$ cat config.mk
export PLATFORM = ihp-sg13g2
export DESIGN_NAME = alu_issue_unit
export DESIGN_NICKNAME = d
export VERILOG_FILES = /design/src/rtl/alu_pkg.sv /design/src/rtl/alu_settle_cnt.sv /design/src/rtl/alu_issue_unit.sv
export SDC_FILE = /design/constraint.sdc
export NUM_CORES = 1
export LEC_CHECK = 0
export BUFFER_PORTS_ARGS = -buffer_cell sg13g2_buf_2
export CAP_MARGIN = 10
export CORE_UTILIZATION = 50
export DETAILED_ROUTE_END_ITERATION = 7
export PLACE_DENSITY = 0.8
export REMOVE_ABC_BUFFERS = 1
export SYNTH_ARGS = -nofsm -noshare
export SYNTH_HDL_FRONTEND = slang
export SYNTH_SLANG_ARGS = --single-unit
$ cat constraint.sdc
create_clock -name clk -period 1.2 [get_ports clk]
set_input_delay 0.18 -clock clk [delete_from_list [all_inputs] [get_ports clk]]
set_output_delay 0.18 -clock clk [all_outputs]
set_load 0.1 [all_outputs]
$ cat src/rtl/alu_pkg.sv
// Shared definitions for the ALU issue unit: widths, flag bit positions,
// FSM state encoding and a flag-packing helper.
package alu_pkg;

    localparam int ALU_W = 4;
    localparam int FS_W  = 3;

    localparam int FLAG_C = 3;
    localparam int FLAG_V = 2;
    localparam int FLAG_N = 1;
    localparam int FLAG_Z = 0;

    typedef enum logic [1:0] {
        ST_IDLE  = 2'd0,
        ST_DRIVE = 2'd1,
        ST_RESP  = 2'd2
    } issue_state_e;

    function automatic logic [3:0] pack_flags(input logic c, input logic v,
                                              input logic n, input logic z);
        logic [3:0] f;
        f         = 4'b0000;
        f[FLAG_C] = c;
        f[FLAG_V] = v;
        f[FLAG_N] = n;
        f[FLAG_Z] = z;
        return f;
    endfunction

endpackage

$ cat src/rtl/alu_settle_cnt.sv
// Loadable down-counter with zero flag; times how long the ALU inputs
// are held before the result is captured.
module alu_settle_cnt #(
    parameter int CW = 4
) (
    input  logic          clk,
    input  logic          rst_n,
    input  logic          i_load,
    input  logic [CW-1:0] i_load_val,
    input  logic          i_dec,
    output logic [CW-1:0] o_cnt,
    output logic          o_zero
);

    logic [CW-1:0] r_cnt;

    // Load has priority; decrement saturates at zero.
    always_ff @(posedge clk or negedge rst_n) begin
        if (!rst_n) begin
            r_cnt <= {CW{1'b0}};
        end else if (i_load) begin
            r_cnt <= i_load_val;
        end else if (i_dec && (r_cnt != {CW{1'b0}})) begin
            r_cnt <= r_cnt - CW'(1);
        end
    end

    assign o_cnt  = r_cnt;
    assign o_zero = (r_cnt == {CW{1'b0}});

endmodule

$ cat src/rtl/alu_issue_unit.sv
// Sequential initiator for an external combinational ALU: command in,
// settle, capture, response out, with an accumulator for chaining.
// Optional sticky overflow flag enabled by defining ALU_ISSUE_STICKY_EN.
module alu_issue_unit
    import alu_pkg::*;
#(
    parameter int W          = ALU_W,
    parameter int SETTLE_CYC = 1,
    parameter int CNT_W      = 8
) (
    input  logic             clk,
    input  logic             rst_n,
    input  logic             cmd_valid,
    output logic             cmd_ready,
    input  logic [W-1:0]     cmd_a,
    input  logic [W-1:0]     cmd_b,
    input  logic [FS_W-1:0]  cmd_fs,
    input  logic             cmd_use_acc,
    output logic [W-1:0]     alu_a,
    output logic [W-1:0]     alu_b,
    output logic [FS_W-1:0]  alu_fs,
    input  logic [W-1:0]     alu_y,
    input  logic             alu_c,
    input  logic             alu_v,
    input  logic             alu_n,
    input  logic             alu_z,
    output logic             rsp_valid,
    input  logic             rsp_ready,
    output logic [W-1:0]     rsp_y,
    output logic [3:0]       rsp_flags,
`ifdef ALU_ISSUE_STICKY_EN
    input  logic             sticky_clr,
    output logic             sticky_v,
`endif
    output logic [W-1:0]     acc,
    output logic [CNT_W-1:0] op_count
);

    localparam logic [3:0] SETTLE_LD = 4'(SETTLE_CYC - 1);

    issue_state_e     r_state;
    issue_state_e     w_state_nxt;
    logic             r_cmd_ready;
    logic             r_rsp_valid;
    logic [W-1:0]     r_alu_a;
    logic [W-1:0]     r_alu_b;
    logic [FS_W-1:0]  r_alu_fs;
    logic [W-1:0]     r_rsp_y;
    logic [3:0]       r_rsp_flags;
    logic [W-1:0]     r_acc;
    logic [CNT_W-1:0] r_op_count;

    logic             w_accept;
    logic             w_capture;
    logic             w_retire;
    logic             w_cnt_dec;
    logic             w_cnt_zero;
    logic [3:0]       w_cnt;

    alu_settle_cnt #(.CW(4)) u_settle (
        .clk        (clk),
        .rst_n      (rst_n),
        .i_load     (w_accept),
        .i_load_val (SETTLE_LD),
        .i_dec      (w_cnt_dec),
        .o_cnt      (w_cnt),
        .o_zero     (w_cnt_zero)
    );

    // Next-state decode and the three per-edge events: accept, capture, retire.
    always_comb begin
        w_state_nxt = r_state;
        w_accept    = 1'b0;
        w_capture   = 1'b0;
        w_retire    = 1'b0;
        w_cnt_dec   = 1'b0;
        case (r_state)
            ST_IDLE: begin
                if (cmd_valid) begin
                    w_accept    = 1'b1;
                    w_state_nxt = ST_DRIVE;
                end else begin
                    w_state_nxt = ST_IDLE;
                end
            end
            ST_DRIVE: begin
                w_cnt_dec = 1'b1;
                if (w_cnt_zero) begin
                    w_capture   = 1'b1;
                    w_state_nxt = ST_RESP;
                end else begin
                    w_state_nxt = ST_DRIVE;
                end
            end
            ST_RESP: begin
                if (rsp_ready) begin
                    w_retire    = 1'b1;
                    w_state_nxt = ST_IDLE;
                end else begin
                    w_state_nxt = ST_RESP;
                end
            end
            default: begin
                w_state_nxt = ST_IDLE;
            end
        endcase
    end

    // State, handshake flags and datapath registers.
    always_ff @(posedge clk or negedge rst_n) begin
        if (!rst_n) begin
            r_state     <= ST_IDLE;
            r_cmd_ready <= 1'b1;
            r_rsp_valid <= 1'b0;
            r_alu_a     <= {W{1'b0}};
            r_alu_b     <= {W{1'b0}};
            r_alu_fs    <= {FS_W{1'b0}};
            r_rsp_y     <= {W{1'b0}};
            r_rsp_flags <= 4'b0000;
            r_acc       <= {W{1'b0}};
            r_op_count  <= {CNT_W{1'b0}};
        end else begin
            r_state     <= w_state_nxt;
            r_cmd_ready <= (w_state_nxt == ST_IDLE);
            r_rsp_valid <= (w_state_nxt == ST_RESP);
            if (w_accept) begin
                r_alu_a  <= cmd_use_acc ? r_acc : cmd_a;
                r_alu_b  <= cmd_b;
                r_alu_fs <= cmd_fs;
            end
            if (w_capture) begin
                r_rsp_y     <= alu_y;
                r_rsp_flags <= pack_flags(alu_c, alu_v, alu_n, alu_z);
            end
            // Accumulator updates as IDLE resumes, so a chained command sees it.
            if (w_retire) begin
                r_acc      <= r_rsp_y;
                r_op_count <= r_op_count + CNT_W'(1);
            end
        end
    end

`ifdef ALU_ISSUE_STICKY_EN
    logic r_sticky_v;

    // Sticky overflow: a capture with V set wins over a simultaneous clear.
    always_ff @(posedge clk or negedge rst_n) begin
        if (!rst_n) begin
            r_sticky_v <= 1'b0;
        end else if (w_capture && alu_v) begin
            r_sticky_v <= 1'b1;
        end else if (sticky_clr) begin
            r_sticky_v <= 1'b0;
        end
    end

    assign sticky_v = r_sticky_v;
`endif

    assign cmd_ready = r_cmd_ready;
    assign rsp_valid = r_rsp_valid;
    assign alu_a     = r_alu_a;
    assign alu_b     = r_alu_b;
    assign alu_fs    = r_alu_fs;
    assign rsp_y     = r_rsp_y;
    assign rsp_flags = r_rsp_flags;
    assign acc       = r_acc;
    assign op_count  = r_op_count;

endmodule
$ cat ihp-sg13g2_excerpts/config.mk
# Some lines of ihp-sg13g2/config.mk
# A value set with ?= is a default, which the design's own settings replace.
export DONT_USE_CELLS += \
sg13g2_lgcp_1 \
sg13g2_sighold \
sg13g2_slgcp_1 \
sg13g2_dfrbp_2
export MIN_ROUTING_LAYER    ?= Metal2
export MAX_ROUTING_LAYER    ?= Metal5
$ cat ihp-sg13g2_excerpts/tech.lef
# Some lines of ihp-sg13g2/lef/sg13g2_tech.lef
LAYER Metal1
  TYPE ROUTING ;
  DIRECTION HORIZONTAL ;
  PITCH 0.42 ;
  WIDTH 0.16 ;
END Metal1
LAYER Metal2
  TYPE ROUTING ;
  DIRECTION VERTICAL ;
  PITCH 0.48 ;
  WIDTH 0.20 ;
END Metal2
LAYER Metal3
  TYPE ROUTING ;
  DIRECTION HORIZONTAL ;
  PITCH 0.42 ;
  WIDTH 0.20 ;
END Metal3
LAYER Metal4
  TYPE ROUTING ;
  DIRECTION VERTICAL ;
  PITCH 0.48 ;
  WIDTH 0.20 ;
END Metal4
LAYER Metal5
  TYPE ROUTING ;
  DIRECTION HORIZONTAL ;
  PITCH 0.42 ;
  WIDTH 0.20 ;
END Metal5
# Some lines of ihp-sg13g2/lef/sg13g2_stdcell.lef
SITE CoreSite
  CLASS CORE ;
  SIZE 0.48 BY 3.78 ;
END CoreSite
$ cat ihp-sg13g2_excerpts/setRC.tcl
# Some lines of ihp-sg13g2/setRC.tcl
# Resistance in kohm and capacitance in pF, per um of wire. Final timing uses extracted values instead.
set_layer_rc -layer Metal2 -resistance 2.53519E-03 -capacitance 1.69121E-04
set_layer_rc -layer Metal3 -resistance 1.54329E-03 -capacitance 1.82832E-04
set_layer_rc -layer Metal4 -resistance 6.31424E-04 -capacitance 1.66454E-04
set_layer_rc -layer Metal5 -resistance 6.84051E-04 -capacitance 8.57431E-05
set_wire_rc -signal -resistance 2.07259E-03 -capacitance 1.73072E-04
set_wire_rc -clock -resistance 2.48603E-03 -capacitance 1.44812E-04
$ cat ihp-sg13g2_excerpts/cells.lib
/* An excerpt, not the whole library; the values are those that the flow read. It holds, for a
   selection of cell families, the type with the most instances after synthesis of run 1. It also
   covers part of the worst setup path after synthesis of run 1. Delay tables are given for some
   arcs of that path, cut to the rows and columns near its slews and loads. Where several tables fit
   an arc's edges, the slowest sets its delay; tables that set no delay on this path are left out.
   Everything else is left out. */
/* ihp-sg13g2/lib/sg13g2_stdcell_typ_1p20V_25C.lib */
library (sg13g2_stdcell_typ_1p20V_25C) {
  delay_model : table_lookup;
  capacitive_load_unit (1,pf);
  leakage_power_unit : "1pW";
  time_unit : "1ns";
  voltage_unit : "1V";
  nom_temperature : 25;
  nom_voltage : 1.2;
  operating_conditions (sg13g2_stdcell_typ_1p20V_25C) {
    process : 1;
    temperature : 25;
    voltage : 1.2;
  }
  lu_table_template (TIMING_DELAY_7x7ds1) {
    variable_1 : input_net_transition;
    variable_2 : total_output_net_capacitance;
  }
  cell (sg13g2_dfrbpq_1) {
    area : 48.9888;
    cell_leakage_power : 510.516;
    pin (Q) {
      direction : "output";
      function : "IQ";
      timing () {
        related_pin : "CLK";
        timing_sense : non_unate;
        timing_type : rising_edge;
        cell_fall (TIMING_DELAY_7x7ds1) {
          index_1 ("0.0186, 0.0966");
          index_2 ("0.108, 0.18, 0.3");
          values ( \
            "0.396453, 0.555453, 0.820278", \
            "0.434144, 0.593605, 0.857955" \
          );
        }
      }
    }
    pin (CLK) {
      direction : "input";
      capacitance : 0.00276968;
    }
    pin (D) {
      direction : "input";
      capacitance : 0.00141962;
    }
    pin (RESET_B) {
      direction : "input";
      capacitance : 0.00508666;
    }
    ff (IQ,IQN) {
      clear : "RESET_B'";
      clocked_on : "CLK";
      next_state : "D";
    }
  }
  cell (sg13g2_mux2_1) {
    area : 18.144;
    cell_leakage_power : 246.339;
    pin (X) {
      direction : "output";
      function : "(!S*A0)+(S*A1)";
      timing () {
        related_pin : "S";
        timing_sense : negative_unate;
        timing_type : combinational;
        when : "(A0 * !A1)";
        cell_fall (TIMING_DELAY_7x7ds1) {
          index_1 ("0.174, 0.3294, 0.6408, 1.263");
          index_2 ("0.001, 0.0234");
          values ( \
            "0.193266, 0.259153", \
            "0.223782, 0.289763", \
            "0.268417, 0.334422", \
            "0.330238, 0.396961" \
          );
        }
      }
    }
    pin (A0) {
      direction : "input";
      capacitance : 0.00278055;
    }
    pin (A1) {
      direction : "input";
      capacitance : 0.00288461;
    }
    pin (S) {
      direction : "input";
      capacitance : 0.00505031;
    }
  }
  cell (sg13g2_nand2b_2) {
    area : 14.5152;
    pin (Y) {
      direction : "output";
      function : "!(!A_N*B)";
      timing () {
        related_pin : "A_N";
        timing_sense : positive_unate;
        timing_type : combinational;
        cell_fall (TIMING_DELAY_7x7ds1) {
          index_1 ("0.174, 0.3294, 0.6408");
          index_2 ("0.001, 0.0468");
          values ( \
            "0.148539, 0.254066", \
            "0.18721, 0.295218", \
            "0.240283, 0.354225" \
          );
        }
      }
    }
    pin (A_N) {
      direction : "input";
      capacitance : 0.00219968;
    }
    pin (B) {
      direction : "input";
      capacitance : 0.00561566;
    }
  }
  cell (sg13g2_nor3_1) {
    area : 9.072;
    cell_leakage_power : 95.0841;
    pin (Y) {
      direction : "output";
      function : "!(A+B+C)";
    }
    pin (A) {
      direction : "input";
      capacitance : 0.00301098;
    }
    pin (B) {
      direction : "input";
      capacitance : 0.00302226;
    }
    pin (C) {
      direction : "input";
      capacitance : 0.00289876;
    }
  }
  cell (sg13g2_nor4_2) {
    area : 21.7728;
    pin (Y) {
      direction : "output";
      function : "!(A+B+C+D)";
      timing () {
        related_pin : "D";
        timing_sense : negative_unate;
        timing_type : combinational;
        cell_rise (TIMING_DELAY_7x7ds1) {
          index_1 ("0.0186, 0.0966");
          index_2 ("0.001, 0.0468");
          values ( \
            "0.0622659, 0.339914", \
            "0.0865372, 0.365531" \
          );
        }
      }
    }
    pin (A) {
      direction : "input";
      capacitance : 0.00575888;
    }
    pin (B) {
      direction : "input";
      capacitance : 0.00571716;
    }
    pin (C) {
      direction : "input";
      capacitance : 0.00567206;
    }
    pin (D) {
      direction : "input";
      capacitance : 0.00553397;
    }
  }
}
**After elaboration in Yosys (flattened, before gate mapping)**

Cells that the tools add are included.
W data, S select, Z words.

- Multiplexer cells: 14
- Multipliers: 0
- Shift operators: 0
- Reduce and logical (&&, ||, !) cells: 6
- Div/mod/pow operators: 0
- Equality and inequality tests: 3
- Bitwise logic cells: 0
- $add $sub $neg: 2
- $lt $le $gt $ge: 0

Operators with widths:

| cell | number |
|---|---|
| $mux W4 | 3 |
| $add A8 B1 Y8 const B | 1 |
| $mux W1 | 8 |
| $pmux W2 S3 | 1 |
| $eq A2 B2 Y1 const B | 2 |
| $logic_not A2 Y1 | 2 |
| $logic_not A4 Y1 | 1 |
| $mux W2 | 2 |
| $reduce_bool A4 Y1 | 1 |
| $sub A4 B1 Y4 const B | 1 |
| $eq A2 B1 Y1 const B | 1 |
| $reduce_bool A2 Y1 | 1 |
| $logic_and A1 B1 Y1 | 1 |

- Input bits: 24
- Register bits: 39
- Word-level logic and storage cells: 36
- Bits in latches: 0
- Memory bits (writable): 0
- Output and inout port bits: 33
- Memories: 0
- Memory bits (read-only): 0

**Depth between registers and ports, before layout**

Gate-level depths: netlist of run 1.

- Word-level depth: 5
- Mapped depth: 4
- Mapped depth without buffers: 3

**Modules after synthesis**

Synthesis of run 1 repeated with hierarchy kept, for this count alone.

- Cell total of the unflattened synthesis: 125
- Area total of the unflattened synthesis: 2981.0 µm²

Modules (own cells, without submodules):

| module | cells each | sequential area each (µm²) | area an instance (µm²) | times used |
|---|---|---|---|---|
| alu_issue_unit | 101 | 1665.6 | 2578.3 | 1 |
| alu_settle_cnt | 24 | 196.0 | 402.8 | 1 |

**Worst setup path before layout of run 1**

Ideal clock, no wire load.

- Path type: flip-flop to flip-flop
- Start point: register rsp_valid (netlist name)
- End point: register r_rsp_y[0] (netlist: rsp_y[0])
- Period minus slack after synthesis: 1.344 ns
- Path slack: -0.144 ns
- Required time: 1.074 ns
- Data arrival time: 1.217 ns
- Stages on the path, launching flop included: 4
- Buffers on the path: 0
- Setup time: 0.126 ns
- Path through: dfrbpq_1 -> nand2b_2 -> nor4_2 -> mux2_1

RTL lines:

| element | line | text |
|---|---|---|
| end signal, assigned | alu_issue_unit.sv:118 | `r_rsp_y <= {W{1'b0}};` |
| end signal, assigned | alu_issue_unit.sv:132 | `r_rsp_y <= alu_y;` |
| end, declared | alu_issue_unit.sv:48 | `logic [W-1:0] r_rsp_y;` |

**Worst setup path after layout of run 1**

- Start point: register r_state[0]
- End point: register r_op_count[4] (netlist: op_count[4])

- Cells in the longest elaborated chain, start to end: 2

Ends and longest elaborated chain:

| element | line | text |
|---|---|---|
| start, declared | alu_issue_unit.sv:41 | `issue_state_e r_state;` |
| start signal, assigned | alu_issue_unit.sv:123 | `r_state <= w_state_nxt;` |
| $eq A2 B2 Y1 | alu_issue_unit.sv:77 | `case (r_state)` |
| $mux W1 | alu_issue_unit.sv:77 |  |
| end signal, assigned | alu_issue_unit.sv:121 | `r_op_count <= {CNT_W{1'b0}};` |
| end signal, assigned | alu_issue_unit.sv:138 | `r_op_count <= r_op_count + CNT_W'(1);` |
| end, declared | alu_issue_unit.sv:51 | `logic [CNT_W-1:0] r_op_count;` |

Every way passes these cells.
A chain may end at the register's enable or synchronous reset.

**Use of the excerpt's cells after synthesis of run 1**

Instances and area:

| library cell | number | area (µm²) |
|---|---|---|
| dfrbpq_1 | 38 | 1861.6 |
| mux2_1 | 27 | 489.9 |
| nor3_1 | 7 | 63.5 |
| nor4_2 | 1 | 21.8 |
| nand2b_2 | 1 | 14.5 |
| other types (18) | 45 | 433.6 |
| total | 119 | 2884.9 |

**Worst setup path after synthesis of run 1, arc by arc**

Ideal clock, no wire load.

- Path type: flip-flop to flip-flop
- Launch clock arrival: 0.0000 ns

Arc by arc:

| library cell | pins | transitions | slew at the input (ns) | fanout | output load (pF) | cell delay (ns) |
|---|---|---|---|---|---|---|
| dfrbpq_1 | CLK -> Q | rise -> fall | 0.0000 | 6 | 0.1136 | 0.3998 |
| nand2b_2 | A_N -> Y | fall -> fall | 0.3480 | 7 | 0.0222 | 0.2407 |
| nor4_2 | D -> Y | fall -> rise | 0.0865 | 9 | 0.0431 | 0.3397 |
| mux2_1 | S -> X | rise -> fall | 0.4138 | 1 | 0.0014 | 0.2371 |

- Data arrival time: 1.2174 ns
- Required time: 1.0739 ns
- Path slack: -0.1435 ns

==> reports/metrics.csv, run 1 <==
stage;metric;value;unit
status;status;completed;
floorplanning;core area;0.00541;sq mm
global_routing;largest net degree at the start of global routing;9;
logic_synthesis;Synth Warn #;1;
logic_synthesis;Netlist cell types;23;
logic_synthesis;leading area contributor after synthesis;dfrbpq_1;
power;Power, Total;6160;uW
logic_synthesis;Seq/Total Area, Yosys;64.5;%
worst_hold_path;Hold Path Class;in2reg;
sta;measured slew at the worst slew-check pin;0.270;ns
placement;Final GP Congestion;0.553;
logic_synthesis;FF+latch count, synth;38;
placement;# port buffers;56;
sta;Pins Over Slew Limit;0;
sta;f_max;0.966;GHz
critical_path;critical path arrival;1.13;ns
logic_synthesis;compound-cell area share of the yosys netlist;2.64;%
critical_path;crit path cell chain;nand3b_1, buf_1, nor3_1, xor2_1;
layout;fraction of layout cells with a size suffix above 1;36.3;%
critical_path;WP data required;1.30;ns
power;power density cells;1720;mW/mm^2
global_routing;vias in the first global route;1181;
cts;maximum level of the CTS H-tree;3;
logic_synthesis;Synth area leaders;dfrbpq_1 (65%), mux2_1 (17%), nor3_1 (2.2%);
floorplanning;Die ar.;0.0123;sq mm
critical_path;delay-heaviest family, CP;simple AND/OR/NAND/NOR gates;
critical_path;crit-path max cell delay;0.24;ns
logic_synthesis;top cell type's share of synthesized area;64.5;%
routing;Routed WL;5.55;mm
layout;layout net count;217;
sta;Setup Skew;0.00323;ns
routing;Metal2 WL;3.45;mm
routing;Vias/cell;5.86;
floorplanning;Starting Density;53.3;%
routing;WL/cell;28.8;um
sta;endpoints failing hold;0;
logic_synthesis;mux contribution to synthesized area;17.0;%
routing;routed wl Metal3;2.08;mm
critical_path;CP max FO;6;
global_routing;GR Overflow Total;0;
critical_path;Crit Path Class;reg2reg;
sta;post-route minimum period;1.04;ns
logic_synthesis;Cells after Synth;119;
cts;CTS Buf Count;9;
global_routing;first-pass GRT wire length;8.40;mm
critical_path;Setup crit end kind;flip-flop;
layout;ant diodes;0;
routing;Routed Antenna Nets;0;
cts;CTS hold repair buffers;0;
sta;worst relative slew slack;89.2;%
cts;CTS Sinks;38;
routing;Via Count;1131;
cts;Max clock buf depth;2;
cts;post_cts resized;0;
critical_path;Max stage delay cell, worst path;nand3b_1;
routing;drt initial violations;84;
sta;RSZ-0062 raised after global routing;no;
sta;max-fanout violation count;0;
layout;Finished Layout Cells;193;
floorplanning;Ports;57;
logic_synthesis;syn_area_per_cell;24.2;sq um
floorplanning;Die W;111;um
placement;HPWL Detailed;4.43;mm
logic_synthesis;XOR/XNOR Fraction of Synth Area;4.03;%
flow_run;maxcap violations;0;
critical_path;CP bufs+invs;1;
power;Pleak;0.140;uW
power;VDD IR max;0.0203;V
global_routing;GRT Util Overall;6.52;%
logic_synthesis;largest family of logic cells by synthesized area;multiplexers;
logic_synthesis;Synth Flop Type;dfrbpq_1;
floorplanning;number of cell rows;19;
floorplanning;Die Y;111;um
critical_path;CP Launch Type;flip-flop;
sta;final setup violation count;0;
logic_synthesis;most common cell in the netlist;dfrbpq_1;
cts;TritonCTS clock tree;done;
placement;placed cells;182;
routing;TritonRoute pass-1 iters;3;
routing;Metal4 WL post-DR;21;um
logic_synthesis;post-synthesis simple-gate area fraction;10.0;%
sta;final hold slack;0.127;ns
cts;Setup Buffers After CTS;0;
floorplanning;Tapcell Cnt;0;
logic_synthesis;top cells by count, synth;dfrbpq_1 (38), mux2_1 (27), inv_1 (7), nor3_1 (7), nor2_1 (5);
critical_path;reg-to-reg setup timing slack;0.16;ns
cts;Clock transition at path regs;0.04;ns
global_routing;initial antenna violation count;0;
sta;fin crit share;86.3;%
cts;root buf cell;buf_4;
layout;Syn-to-layout area delta;24.3;%
cts;Clock Latency Late Sink;0.22;ns
routing;DRC;0;
logic_synthesis;Mapped Area;0.00288;sq mm
## power breakdown
group          switching, uW  internal, uW  total, uW
clock network            280           279        559
logic                   2210           713       2920
registers                231          2450       2680
total                   2720          3440       6160
## worst reg2reg max path: cells and delay by family, from the launching register on
kind | cells | stage delay [ns]
and+or+nand+nor | 2 | 0.38
xor gates and xnor gates | 1 | 0.14
buffers and inverters | 1 | 0.17
DFF | 1 | 0.22
## state kept, by name (all words and copies together), names as in the netlist
| signal | count |
|---|---|
| acc | 4 |
| alu_a | 4 |
| alu_b | 4 |
| alu_fs | 3 |
| cmd_ready | 1 |
| op_count | 8 |
| r_state | 1 |
| rsp_flags | 4 |
| rsp_valid | 1 |
| rsp_y | 4 |
| u_settle.o_cnt | 4 |
## layout by cell type, fill, tap and decap left out, drive strengths merged
cell type  count
buf           74
dfrbpq        38
mux2          27
inv            9
nor3           7
nor2           5
o21ai          4
xor2           4
xnor2          4
a21oi          3
nand2          3
or2            3
nor4           3
or4            2
nand2b         2
nor2b          1
and2           1
nand3b         1
nand3          1
a21o           1
## logic make-up after synthesis
group                     Yosys count
DFF                                38
muxes                              27
AOI/OAI and AO/OA                   8
and+or+nand+nor                    29
buffers and inverters               9
xor gates and xnor gates            8
## layout make-up
cell class	count	area (sq um)
Timing Repair Buffer	65	575
Clock buffer	9	131
Inverter	7	38.1
Multi-Input combinational cell	72	971
Clock inverter	2	10.9
Sequential cell	38	1860
Fill cell	248	1830
## worst paths after layout
| check | start | to | cells after the start |
|---|---|---|---|
| hold / removal | rsp_ready | cmd_ready | 2 |
| max in group asynchronous | rst_n | alu_b[0] | 3 |
| hold reg to reg | op_count[7] | op_count[7] | 1 |
| min in group asynchronous | rst_n | rsp_flags[2] | 1 |
| setup reg to reg | r_state[0] | op_count[4] | 4 |
| setup / recovery | r_state[0] | op_count[4] | 4 |
## layer usage
layer | vias to the layer above | GRT usage [%] | share of wire (%)
Metal2 | 527 | 18.9 | 62
Metal5 | - | 0 | 0
Metal1 | 594 | - | -
Metal4 | 0 | 0 | 0.38
Metal3 | 10 | 8.54 | 37
## per-stage QoR
| stage | area, sq um | setup slack (ns) | setup TNS, ns | utilization, % |
|---|---|---|---|---|
| 2_1_floorplan | 2870 | -0.281 | -3.22 | - |
| 3_3_place_gp | 3450 | 0.206 | 0 | 63.7 |
| 3_5_place_dp | 3450 | 0.166 | 0 | 63.7 |
| 4_1_cts | 3590 | 0.159 | 0 | 66.3 |
| 5_1_grt | 3590 | 0.0884 | 0 | 66.3 |
| 6_report | 3590 | 0.164 | 0 | 66.3 |
(Power assumes the default switching activity.)
==> inputs of run 2 (changes only) <==
ABC_AREA = 1   (was unset)
PLACE_DENSITY = 0.81   (was 0.8)
==> reports/metrics.csv, run 2 <==
stage;metric;value;unit;change
status;status;completed;;
routing;Routed Antenna Nets;0;;unchanged
layout;ant diodes;0;;unchanged
logic_synthesis;Cells after Synth;139;;+17%
placement;# port buffers;56;;unchanged
critical_path;critical path arrival;1.16;ns;+0.03 ns
critical_path;CP most frequent cell;buf_1;;
sta;max-fanout violation count;0;;unchanged
floorplanning;Die W;111;um;-0.39%
logic_synthesis;leading area contributor after synthesis;dfrbpq_1;;
cts;post_cts resized;0;;unchanged
critical_path;Setup crit end kind;flip-flop;;
placement;placed cells;205;;+13%
floorplanning;Die ar.;0.0122;sq mm;-0.78%
critical_path;crit-path max cell delay;0.21;ns;-0.03 ns
layout;fraction of layout cells with a size suffix above 1;33.8;%;-2.5 points
sta;endpoints failing hold;0;;unchanged
sta;Setup Skew;0.00273;ns;-0.000498 ns
global_routing;GRT Util Overall;6.58;%;+0.060 points
global_routing;GR Overflow Total;0;;unchanged
logic_synthesis;Synth area leaders;dfrbpq_1 (65%), mux2_1 (5.7%), o21ai_1 (4.8%);;
layout;most common cell after layout, fill and taps aside;buf_2;;
sta;Pins Over Slew Limit;0;;unchanged
routing;DRC;0;;unchanged
routing;drt initial violations;44;;-48%
placement;HPWL Detailed;4.25;mm;-4.1%
critical_path;CP Launch Type;flip-flop;;
logic_synthesis;most common cell in the netlist;dfrbpq_1;;
floorplanning;Ports;57;;unchanged
routing;Vias/cell;5.44;;-7.3%
layout;Syn-to-layout area delta;25.5;%;
cts;Max clock buf depth;2;;unchanged
sta;final setup violation count;0;;unchanged
routing;WL/cell;24.4;um;-15%
floorplanning;core area;0.00538;sq mm;-0.64%
cts;CTS hold repair buffers;0;;unchanged
layout;Finished Layout Cells;216;;+12%
routing;Via Count;1174;;+3.8%
cts;TritonCTS clock tree;done;;
placement;Final GP Congestion;0.547;;-1.2%
sta;worst relative slew slack;88.9;%;-0.36 points
placement;DP Worst Slack;0.164;ns;-0.00194 ns
sta;measured slew at the worst slew-check pin;0.279;ns;+0.00895 ns
layout;commonest cells after routing, fill and taps aside;buf_2 (56), dfrbpq_1 (38), inv_1 (16), nand2_1 (15), o21ai_1 (15);;
sta;final setup margin;0.142;ns;-0.0221 ns
floorplanning;Die Y;111;um;-0.39%
global_routing;initial antenna violation count;0;;unchanged
logic_synthesis;Synth Flop Type;dfrbpq_1;;
power;Pleak;0.135;uW;-3.4%
cts;CTS Sinks;38;;unchanged
critical_path;WP data required;1.30;ns;about the same
logic_synthesis;FF+latch count, synth;38;;unchanged
cts;Clock Latency Late Sink;0.22;ns;about the same
global_routing;first-pass GRT wire length;8.63;mm;+2.8%
critical_path;Crit Path Class;reg2reg;;
critical_path;crit path cell chain;nor2_2, nand4_1, buf_1, buf_1, nor2_1, a21oi_1;;
sta;f_max;0.946;GHz;-2.1%
cts;Clock transition at path regs;0.04;ns;about the same
sta;post-route minimum period;1.06;ns;+0.0221 ns
floorplanning;number of cell rows;19;;unchanged
logic_synthesis;Netlist cell types;22;;-4.3%
logic_synthesis;Seq/Total Area, Yosys;65.3;%;+0.74 points
critical_path;crit path launch;u_settle.o_cnt[0];;
cts;maximum level of the CTS H-tree;3;;unchanged
global_routing;largest net degree at the start of global routing;9;;unchanged
logic_synthesis;syn_area_per_cell;20.5;sq um;-15%
sta;fin crit share;88.1;%;+1.8 points
routing;Routed WL;5.27;mm;-5.1%
floorplanning;Starting Density;53.0;%;-0.27 points
layout;max FFs per register;8;;unchanged
worst_hold_path;Min-Delay Startpoint;rsp_ready;;
power;VDD IR max;0.0132;V;-35%
flow_run;maxcap violations;0;;unchanged
cts;CTS Buf Count;9;;unchanged
placement;Post-DP Area;0.00344;sq mm;-0.21%
routing;TritonRoute pass-1 iters;4;;+1
logic_synthesis;top cell type's share of synthesized area;65.3;%;+0.74 points
layout;fin area;0.00358;sq mm;-0.20%
critical_path;Max stage delay cell, worst path;dfrbpq_1;;
global_routing;vias in the first global route;1293;;+9.5%
cts;root buf cell;buf_4;;
logic_synthesis;top cells by count, synth;dfrbpq_1 (38), nand2_1 (15), o21ai_1 (15), inv_1 (14), mux2_1 (9);;
worst_hold_path;Hold Path Class;in2reg;;
logic_synthesis;Synth Warn #;1;;unchanged
cts;Setup Buffers After CTS;0;;unchanged
layout;layout net count;240;;+11%
critical_path;r2r startpoint;u_settle.o_cnt[0];;
floorplanning;Tapcell Cnt;0;;unchanged
logic_synthesis;Mapped Area;0.00285;sq mm;-1.1%
power;power density cells;1670;mW/mm^2;-2.5%
critical_path;CP max FO;7;;+1
sta;RSZ-0062 raised after global routing;no;;
sta;final setup TNS;0;ns;unchanged
## run 2: changes by cell type in the layout (fill, tap and decap cells not counted), moves of 3 or more
cell / delta
inv_1: +7
buf_1: +4
nand3_1: +6
nor3_1: -6
o21ai_1: +11
nand2_1: +12
nand4_1: +3
nand2b_1: +4
mux2_1: -18
nor2_2: +3
a21oi_1: +4
## run 2: path summary, 6_finish.rpt
path / end / slack [ns] / cells past startpoint
max: rsp_y[3] / 0.14 / 6
min: rsp_valid / 0.13 / 2
max reg2reg: rsp_y[3] / 0.14 / 6
min reg2reg: alu_a[3] / 0.29 / 2
max in group asynchronous: op_count[1] / 0.72 / 2
min in group asynchronous: u_settle.o_cnt[0] / 0.19 / 1
## run 2: per-layer routing
layer / part of all wire [%] / wire length [um] / GRT usage (%) / vias up
Metal5: 0 / 0 / 0 / -
Metal4: 0.51 / 27 / 0 / 0
Metal3: 43 / 2280 / 9.99 / 10
Metal2: 56 / 2960 / 17.3 / 522
Metal1: - / - / - / 642
## run 2: final cells by class
cell class / count / area [sq um]
Sequential cell: 38 / 1860
Fill cell: 261 / 1800
Multi-Input combinational cell: 82 / 869
Timing Repair Buffer: 70 / 624
Clock buffer: 9 / 131
Inverter: 15 / 83.5
Clock inverter: 2 / 10.9
## run 2: cell families after synthesis
group	after synthesis	share of synthesized area, %
simple gates	42	12.8
xor+xnor	7	3.56
flops	38	65.3
mux	11	7.12
compound gates	22	7.00
buf+inv	19	4.26
## run 2: worst max-delay path, delay by kind of cell, from the launching register on
family | cells | cell delay [ns]
AOI/OAI and AO/OA | 1 | 0.04
buffers and inverters | 2 | 0.34
DFF | 1 | 0.21
and+or+nand+nor | 3 | 0.34
## run 2: through the flow
stage / hold slack, ns / utilization, % / total power [uW]
3_3_place_gp: 0.270 / 63.9 / 5420
5_1_grt: 0.115 / 66.6 / 6260
6_report: 0.133 / 66.6 / 5990
3_5_place_dp: 0.282 / 63.9 / 5480
4_1_cts: 0.122 / 66.6 / 6040
2_1_floorplan: 0.264 / - / 4860
## run 2: report_power, final
group	internal, uW	switching [uW]
logic	635	2130
registers	2460	217
clock network	279	272
